===== src/rtl/rr_stream_mux.sv =====
// Registered N-to-1 stream multiplexer with round-robin or fixed-priority arbitration.
// One output register stage; streams one word per cycle when the consumer keeps up.
module rr_stream_mux #(
    parameter int WIDTH  = 16,
    parameter int NUM_IN = 4
) (
    input  logic                        clk,
    input  logic                        rst_n,
    input  logic                        arb_mode,
    input  logic [NUM_IN-1:0]           in_valid,
    input  logic [NUM_IN*WIDTH-1:0]     in_data,
    output logic [NUM_IN-1:0]           in_ready,
    output logic                        out_valid,
    output logic [WIDTH-1:0]            out_data,
    output logic [$clog2(NUM_IN)-1:0]   out_sel,
    input  logic                        out_ready
);

    localparam int SEL_W = $clog2(NUM_IN);
    localparam logic [SEL_W-1:0] LAST_IDX = SEL_W'(NUM_IN - 1);

    // Handshake: a word moves on any channel only in a cycle where its valid and
    // ready are both high at the rising clk edge; producers hold valid/data until
    // then, and ready never depends on data.

    logic [SEL_W-1:0]  rr_ptr;
    logic [NUM_IN-1:0] grant;
    logic [SEL_W-1:0]  grant_idx;
    logic              grant_any;
    logic              can_load;
    logic              load;

    assign can_load = !out_valid || out_ready;

    // Round-robin searches upward from rr_ptr with wrap; fixed priority from index 0.
    always_comb begin
        grant     = '0;
        grant_idx = '0;
        grant_any = 1'b0;
        for (int off = 0; off < NUM_IN; off++) begin
            int idx;
            idx = arb_mode ? off : ((int'(rr_ptr) + off) % NUM_IN);
            if (!grant_any && in_valid[idx]) begin
                grant_any  = 1'b1;
                grant_idx  = SEL_W'(idx);
                grant[idx] = 1'b1;
            end
        end
    end

    // rst_n gates ready so nothing appears accepted while the block is held in reset.
    assign in_ready = (can_load && rst_n) ? grant : '0;
    assign load     = grant_any && can_load;

    always_ff @(posedge clk or negedge rst_n) begin
        if (!rst_n) begin
            out_valid <= 1'b0;
            out_data  <= '0;
            out_sel   <= '0;
            rr_ptr    <= '0;
        end else begin
            if (load) begin
                out_valid <= 1'b1;
                out_data  <= in_data[grant_idx*WIDTH +: WIDTH];
                out_sel   <= grant_idx;
                if (!arb_mode) begin
                    rr_ptr <= (grant_idx == LAST_IDX) ? '0 : grant_idx + 1'b1;
                end
            end else if (out_valid && out_ready) begin
                out_valid <= 1'b0;
            end
        end
    end

endmodule


===== config.mk =====
export PLATFORM = asap7
export DESIGN_NAME = rr_stream_mux
export DESIGN_NICKNAME = d
export VERILOG_FILES = /design/src/rtl/rr_stream_mux.sv
export SDC_FILE = /design/constraint.sdc
export NUM_CORES = 1
export LEC_CHECK = 0
export BUFFER_PORTS_ARGS = -buffer_cell BUFx2_ASAP7_75t_R
export CORE_MARGIN = 1
export CORE_UTILIZATION = 30
export CORNER = TC
export DETAILED_ROUTE_END_ITERATION = 10
export GPL_TIMING_DRIVEN = 0
export PLACE_DENSITY_LB_ADDON = 0.08
export SYNTH_ARGS = -nofsm -noshare
export SYNTH_HDL_FRONTEND = slang
export SYNTH_SLANG_ARGS = --single-unit

===== constraint.sdc =====
# times in ps, capacitances in fF
create_clock -name clk -period 890 [get_ports clk]
set_clock_uncertainty 20 [all_clocks]
set_input_delay 133.5 -clock clk [delete_from_list [all_inputs] [get_ports clk]]
set_output_delay 133.5 -clock clk [all_outputs]
set_load 3 [all_outputs]

* After elaboration in Yosys (flattened, before gate mapping) *
Index checks and enable logic that the tools add are counted.
W data, S select, Z words.

operators by class
  add/subtract/negate cells = 4
  multipliers = 0
  divide/modulo/power cells = 0
  $lt $le $gt $ge = 8
  equal/unequal tests = 1
  shift operators = 1
  muxes and demuxes = 40
  bitwise logic cells = 7
  reductions and logical operators = 20

operators with widths
  kind                   count
  $ge A32 B1 Y1 const B  3
  $lt A32 B4 Y1 const B  3
  $mux W32               3
  $shiftx A64 B7 Y16     1
  $mux W4                5
  $mux W1                18
  $mux W2                6
  $or A4 B4 Y4           3
  $logic_and A1 B1 Y1    10
  $bmux W1 S2            4
  $demux W1 S2           4
  $reduce_or A2 Y1       3
  $add A2 B1 Y2 const B  2
  $add A2 B2 Y2 const B  2
  $logic_not A1 Y1       4
  $and A1 B1 Y1 const A  3
  $lt A2 B3 Y1 const B   1
  $eq A2 B2 Y1 const B   1
  $ge A2 B1 Y1 const B   1
  $reduce_and A2 Y1      1
  $reduce_bool A2 Y1     1
  $logic_or A1 B1 Y1     1
  $not A1 Y1             1

word-level totals
  register bits after elaboration = 21
  latch bits = 0
  memory bits (writable) = 0
  bits in read-only memories = 0
  input bits = 72
  output and inout bits = 23
  memories = 0

* Longest topological paths before layout *
Gate-level depths: netlist (run 1).

  word-level depth = 17
  mapped depth = 10

* Worst setup path after synthesis (run 1) *
OpenSTA, ideal clock, no wires.

  kind = input to output
  from = input port arb_mode
  to = output port in_ready[1]
  data arrival time = 409.7 ps
  required time = 736.5 ps
  setup slack = 326.8 ps
  stages = 9
  cells stage by stage = OR2x2 BUFx4f OA211x2 AOI211x1 AO211x2 OAI21x1 BUFx3 OR3x1 INVx1

between the ends
  cells in the longest elaborated chain, start to end = 15
  elaborated cells on any way between the ends = 53
  those cells by class = 8 x order compare; 32 x mux; 3 x bitwise; 10 x reduce/logical

ends and longest elaborated chain
  what                                                                    line  RTL
  start, declared                                                         9     input logic arb_mode,
  parallel branches: the longest is 13 deep, another holds $ge A32 B1 Y1  -
  $mux W4 *                                                               43    if (!grant_any && in_valid[idx]) begin
  $mux W4 *                                                               52    assign in_ready = (can_load && rst_n) ? grant : '0;
  end, declared                                                           12    output logic [NUM_IN-1:0] in_ready,

Mark *: on every way between the ends. The select of a mux whose other input is x is not followed.

* Worst setup path in the final report (run 1) *
Ends and elaborated chain as after synthesis.

==> results of run 1 <==
==> synth_stat cells <==
| library cell | number |
|---|---|
| NOR2x1 | 3 |
| AND4x1 | 1 |
| NAND3x1 | 1 |
| OR4x1 | 3 |
| TIEHIx1 | 1 |
| XNOR2x1 | 1 |
| XNOR2x2 | 1 |
| AO221x1 | 2 |
| AO211x2 | 1 |
| OA222x2 | 1 |
| BUFx2 | 12 |
| AND2x2 | 5 |
| OA21x2 | 8 |
| INVx1 | 30 |
| AND3x1 | 3 |
| OR3x1 | 4 |
| AO21x1 | 39 |
| BUFx6f | 3 |
| OR2x2 | 6 |
| OA221x2 | 16 |
| OA211x2 | 35 |
| OAI21x1 | 5 |
| AOI221x1 | 1 |
| BUFx3 | 4 |
| BUFx4f | 2 |
| DFFASRHQNx1 | 21 |
| AOI211x1 | 1 |
| NAND2x1 | 20 |
| AO22x1 | 1 |
==> power by group <==
part           switching, W  internal, W  leakage, nW
sequential       0.00000860    0.0000474         3.91
clock            0.00000934   0.00000460        0.273
combinational     0.0000831    0.0000814         24.0
==> sequential cells by signal (all words and copies together) (netlist names) <==
name,flops
out_data,16
out_sel,2
rr_ptr,2
out_valid,1
==> layer usage <==
layer  part of all wire, %  global-route usage [%]  vias up
M7                       0                       0        -
M5                     6.4                    3.38        0
M1                       -                       -     1058
M3                      45                    14.7      169
M6                       0                       0        0
M2                      38                    17.0     1413
M4                     9.8                    2.02       53
==> worst reg2reg max path, stage delays in order, from the launching register on <==
cell	delay, ps
DFFASRHQNx1	71
BUFx6f	28
NOR2x1	28
OA211x2	45
OA222x2	32
AOI221x1	17
OAI21x1	25
NAND2x1	53
BUFx2	56
OA221x2	30
==> cell usage in the layout, fill, tap and decap left out, types with 5 or more instances in the layout <==
master,count
BUFx2,110
AO21x1,39
OA211x2,35
INVx1,30
DFFASRHQNx1,21
TIEHIx1,21
NAND2x1,20
OA221x2,16
OA21x2,8
OR2x2,6
AND2x2,5
OAI21x1,5
==> layout make-up <==
class                           instances  area share [%]
Buffer                                 21            4.78
Tap cell                               72            5.29
Clock buffer                            4           0.735
Tie cell                               21            2.32
Timing Repair Buffer                   94            17.3
Multi-Input combinational cell        158            46.2
Sequential cell                        21            20.1
Inverter                               30            3.31
==> cells by family after synthesis <==
family                 Yosys count  share of synthesized area (%)
flip-flops                      21                           26.9
other                            1                          0.148
AND/OR/NAND/NOR                 46                           14.1
AO/OA/AOI/OAI                  110                           46.8
XOR/XNOR                         2                           1.14
buffers and inverters           51                           10.9
==> path summary, 6_finish.rpt <==
check                          endpoint  startpoint  slack, ps
max                         in_ready[1]    arb_mode        267
min                          out_sel[1]  out_sel[1]         50
max reg2reg                 out_data[3]   rr_ptr[0]        472
min reg2reg                  out_sel[1]  out_sel[1]         50
max in group asynchronous   out_data[8]       rst_n        751
min in group asynchronous  out_data[13]       rst_n         69
==> per-stage QoR <==
| stage | cell area [um2] | utilization (%) | power, W | std cells | hold slack [ps] |
|---|---|---|---|---|---|
| 2_1_floorplan | 30.4 | - | 0.000188 | 251 | 55.8 |
| 3_3_place_gp | 39.4 | 41.0 | 0.000223 | 417 | 53.0 |
| 3_5_place_dp | 39.4 | 41.0 | 0.000223 | 417 | 52.2 |
| 4_1_cts | 39.7 | 41.3 | 0.000237 | 421 | 50.0 |
| 5_1_grt | 39.7 | 41.3 | 0.000244 | 421 | 53.1 |
| 6_report | 39.7 | 41.3 | 0.000234 | 421 | 50.4 |
==> impl_metrics.env, run 1 <==
export IMPL_cts_setup_buffers=0
export IMPL_via_count=2693
export IMPL_outcome="finished clean"
export IMPL_cts_inserted_buffers=3
export IMPL_fp_row_count=36
export IMPL_crit_family="compound AO/OA/AOI/OAI gates"
export IMPL_io_buffers=94
export IMPL_power_density_nw_per_um2=5910
export IMPL_fillers=604
export IMPL_max_stage_delay_ps=43
export IMPL_hold_depth=2
export IMPL_drt_wl_total_um=878
export IMPL_grt_first_pass_wirelength_um=1330
export IMPL_grt_pass1_vias=2763
export IMPL_crit_chain="BUFx2 > BUFx3 > NOR2x1 > AO22x1 > AO221x1 > OAI21x1 > OAI21x1 > BUFx3 > OR3x1 > INVx1 > BUFx2"
export IMPL_ys_ff_latch=21
export IMPL_multiInputGateArea_um2=18.3
export IMPL_setup_viol=0
export IMPL_hold_viol=0
export IMPL_worst_slack_ps=267
export IMPL_area_growth_pct=34.3
export IMPL_layout_drive_gt1_share_pct=55.0
export IMPL_maxCapViolCount=0
export IMPL_cts_htree_levels=1
export IMPL_worst_path_stages=11
export IMPL_synth_warnings=1
export IMPL_setup_tns_ps=0
export IMPL_cts_buffer_depth=2
export IMPL_grt_ovfl_total=0
export IMPL_avgRoutedWirePerCell_um=2.09
export IMPL_yosysTopAreaCell="DFFASRHQNx1"
export IMPL_die_h_um=11.9
export IMPL_core_area_um2=96.1
export IMPL_hold_buffers=0
export IMPL_worst_path_max_delay_cell="AO221x1"
export IMPL_crit_fanout=10
export IMPL_diodes=0
export IMPL_pre_cts_slack_ps=266
export IMPL_gp_congestion=0.523
export IMPL_ios=95
export IMPL_die_area_um2=142
export IMPL_cts_root_buf="BUFx2"
export IMPL_cp_start_kind="input port"
export IMPL_fin_crit_ps=623
export IMPL_critical_path_class="in -> out"
export IMPL_antenna_left=0
export IMPL_clk_pin_slew_worst_paths_ps=40
export IMPL_clk_latency_ps=49
export IMPL_synth_area_um2=29.5
export IMPL_worst_pin_slew_ps=108
export IMPL_peakVddDrop_v=0.00142
export IMPL_synth_cells=231
export IMPL_yosysSeqAreaShare_pct=26.9
export IMPL_synth_distinct_cells=29
export IMPL_grt_max_degree=23
export IMPL_drt_drc_violations_left=0
export IMPL_synth_top_area_share_pct=26.9
export IMPL_cts_tree="done"
export IMPL_first_pass_iters=4
export IMPL_rr_worst_depth=9
export IMPL_route_m3_wl_um=398
export IMPL_routed_wl_m4_um=86
export IMPL_cts_sinks=21
export IMPL_worstPathRequired_ps=737
export IMPL_seqCellArea_um2=7.96
export IMPL_initial_core_util_pct=30.8
export IMPL_relSlewSlack_pct=66.1
export IMPL_place_hpwl_um=673
export IMPL_wl_m2_um=337
export IMPL_cts_resized=0
export IMPL_nets=422
export IMPL_viasPerCell=6.40
export IMPL_cp_num_buf_inv=5
export IMPL_drt_initial_drc_count=96
export IMPL_grt_use_total_pct=7.58
export IMPL_end_kind="output pin"
export IMPL_worstPathArrival_ps=470
export IMPL_slew_violations=0
export IMPL_postSynthAreaPerCell_um2=0.128
export IMPL_fin_crit_sh_pct=70.0
export IMPL_fmax_mhz=1600
export IMPL_die_x_um=11.9
export IMPL_hold_class="reg -> reg"
export IMPL_synth_area_leaders="DFFASRHQNx1 27%, OA211x2 14%, OA221x2 13%"
export IMPL_rsz0062_at_grt="false"
export IMPL_power_leakage_nw=28.1
Power figures use the tool's default switching activity.
==> inputs of run 2 (changes only) <==
--- a/config.mk
+++ b/config.mk
@@ -5,6 +5,7 @@
 export SDC_FILE = /design/constraint.sdc
 export NUM_CORES = 1
 export LEC_CHECK = 0
+export ABC_AREA = 1
 export BUFFER_PORTS_ARGS = -buffer_cell BUFx2_ASAP7_75t_R
 export CORE_MARGIN = 1
 export CORE_UTILIZATION = 30
==> constraint.sdc (replaced) <==
# times in ps, capacitances in fF
create_clock -name clk -period 630 [get_ports clk]
set_clock_uncertainty 20 [all_clocks]
set_input_delay 94.5 -clock clk [delete_from_list [all_inputs] [get_ports clk]]
set_output_delay 94.5 -clock clk [all_outputs]
set_load 3 [all_outputs]
==> run 2 against run 1 <==
Compared with the run above: sequential share of layout area down 2.1 points; non-clock buffer count down 7; sequential power up 39%; cell area up 11%; area after synthesis up 15%; register-to-register slack worse by 280 ps; wire length unchanged; largest power group unchanged; highest routed layer unchanged.
==> impl_metrics.env, run 2 <==
export IMPL_outcome="finished clean"
export IMPL_fmax_mhz=1720
export IMPL_cts_resized=0
export IMPL_cts_buffer_depth=2
export IMPL_peakVddDrop_v=0.00262
export IMPL_layout_drive_gt1_share_pct=31.3
export IMPL_place_hpwl_um=713
export IMPL_synthArstFlopShare_pct=100
export IMPL_avgRoutedWirePerCell_um=1.78
export IMPL_gp_congestion=0.505
export IMPL_grt_first_pass_wirelength_um=1400
export IMPL_cts_setup_buffers=0
export IMPL_maxCapViolCount=0
export IMPL_swShare_pct=54.4
export IMPL_drt_drc_violations_left=0
export IMPL_cp_start_kind="register"
export IMPL_synth_warnings=1
export IMPL_synth_distinct_cells=23
export IMPL_fin_crit_sh_pct=92.5
export IMPL_core_area_um2=111
export IMPL_drt_initial_drc_count=22
export IMPL_grt_max_degree=23
export IMPL_switchingPower_w=0.000223
export IMPL_final_util_pct=39.7
export IMPL_end_kind="output pin"
export IMPL_drt_wl_total_um=878
export IMPL_ff2ff_setup_slack_ps=191
export IMPL_p_comb_share_pct=74.9
export IMPL_antenna_left=0
export IMPL_power_density_nw_per_um2=9250
export IMPL_worst_pin_slew_ps=109
export IMPL_largestRegisters="out_data (16), out_sel (2), rr_ptr (2)"
export IMPL_rsz0062_at_grt="false"
export IMPL_yosysTopAreaCell="DFFASRHQNx1"
export IMPL_via_count=2774
export IMPL_instances_no_fill=494
export IMPL_setup_viol=0
export IMPL_cts_sinks=21
export IMPL_worstPathRequired_ps=516
export IMPL_die_h_um=12.6
export IMPL_viasPerCell=5.62
export IMPL_worstPathArrival_ps=469
export IMPL_slew_violations=0
export IMPL_power_frac_seq_pct=19.0
export IMPL_whs_ps=30.0
export IMPL_power_leakage_nw=29.2
export IMPL_die_area_um2=159
export IMPL_relSlewSlack_pct=65.8
export IMPL_setup_tns_ps=0
export IMPL_internal_power_w=0.000186
export IMPL_cts_tree="done"
export IMPL_fp_row_count=39
export IMPL_hold_viol=0
export IMPL_synth_cells=299
export IMPL_critical_path_class="reg -> out"
export IMPL_yosysSeqAreaShare_pct=23.5
export IMPL_placed_cells=490
export IMPL_area_growth_pct=30.6
export IMPL_grt_ovfl_total=0
export IMPL_hold_buffers=0
export IMPL_crit_fanout=10
export IMPL_synthFlopType="DFFASRHQNx1"
export IMPL_cts_htree_levels=1
export IMPL_ios=95
export IMPL_largest_reg_flops=16
export IMPL_final_cell_mix="105 x BUFx2, 60 x NOR2x1, 54 x AOI21x1"
export IMPL_yosys_top_cells_count="60 x NOR2x1, 54 x AOI21x1, 45 x INVx1"
export IMPL_clk_pin_slew_worst_paths_ps=42
export IMPL_grt_pass1_vias=2903
export IMPL_post_synth_top_count_cell="NOR2x1"
export IMPL_synth_area_um2=33.9
export IMPL_diodes=0
export IMPL_grt_use_total_pct=6.85
export IMPL_die_x_um=12.6
export IMPL_fin_crit_ps=583
export IMPL_hold_class="in -> async"
export IMPL_final_common_cell="BUFx2"
export IMPL_ys_ff_latch=21
export IMPL_cts_root_buf="BUFx2"
export IMPL_nets=489
export IMPL_top_register="out_data"
export IMPL_cts_inserted_buffers=3
export IMPL_pwr_share_clk_pct=6.2
export IMPL_synth_area_leaders="DFFASRHQNx1 24%, AOI21x1 19%, NOR2x1 16%"
export IMPL_synth_top_area_share_pct=23.5
export IMPL_first_pass_iters=2
export IMPL_postSynthAreaPerCell_um2=0.113
export IMPL_clk_latency_ps=50
export IMPL_initial_core_util_pct=30.4
export IMPL_io_buffers=93
[run 2: cell types whose count changed after synthesis, moves of 4 or more]
cell | before | now
AND2x2 | 5 | 10
AND3x1 | 3 | 7
AO21x1 | 39 | 5
AOI21x1 | 0 | 54
INVx1 | 30 | 45
NAND2x1 | 20 | 30
NAND3x1 | 1 | 13
NOR2x1 | 3 | 60
OA211x2 | 35 | 0
OA21x2 | 8 | 1
OA221x2 | 16 | 0
OAI21x1 | 5 | 25
[run 2: power by group through the flow]
stage / registers [W] / clock network (W) / logic, W
CTS: 0.0000776 / 0.0000258 / 0.000311
finish: 0.0000776 / 0.0000252 / 0.000306
global placement: 0.0000791 / 0 / 0.000310
global route: 0.0000787 / 0.0000268 / 0.000325
detailed placement: 0.0000791 / 0 / 0.000311
floorplan: 0.0000782 / 0 / 0.000250
[run 2: cell families after synthesis]
group,share of synthesized area (%)
and+or+nand+nor,37.0
other,0.129
buffers and inverters,10.2
AOI/OAI and AO/OA,29.2
DFF,23.5
[run 2: final timing paths]
check                             start           end  cells after the start
setup / recovery              rr_ptr[0]   in_ready[3]                     11
hold / removal                    rst_n   out_data[1]                      1
setup reg to reg              rr_ptr[0]   out_data[9]                     12
hold reg to reg            out_data[11]  out_data[11]                      3
max in group asynchronous         rst_n    out_sel[0]                      1
min in group clk            in_data[53]   out_data[5]                      3
[run 2: stage by stage]
step           setup WS [ps]  instance area, um2  total power, W
6_report                47.0                44.2        0.000409
5_1_grt                 19.8                44.2        0.000431
4_1_cts                 41.5                44.2        0.000415
3_5_place_dp            71.8                43.8        0.000390
3_3_place_gp            71.1                43.8        0.000389
2_1_floorplan            154                34.7        0.000329
[run 2: critical path, stage by stage, from the launching register on]
cell and delay, ps:
DFFASRHQNx1 86, BUFx3 44, OAI21x1 22, OAI21x1 26
NAND2x1 24, NAND2x1 18, NOR2x1 19, OAI21x1 28
AOI21x1 41, BUFx2 52, AND2x2 30, BUFx2 23
[run 2: layer usage]
layer  vias up  routed length (um)  share of wire, %  global-route usage, %
M7           -                   0                 0                      0
M2        1444                 367                42                   15.8
M5           0                  44               5.0                   2.42
M4          50                  51               5.8                   1.60
M6           0                   0                 0                      0
M3         121                 415                47                   13.6
M1        1159                   -                 -                      -
[run 2: area by class of cell]
type	count	area, um2
buffer	15	1.39
sequential	21	7.96
tap	78	2.27
multi-input combinational	215	22.4
tie	21	0.919
inverter	47	2.08
timing repair buffer	93	6.78
clock buffer	4	0.423
fill	663	67.2
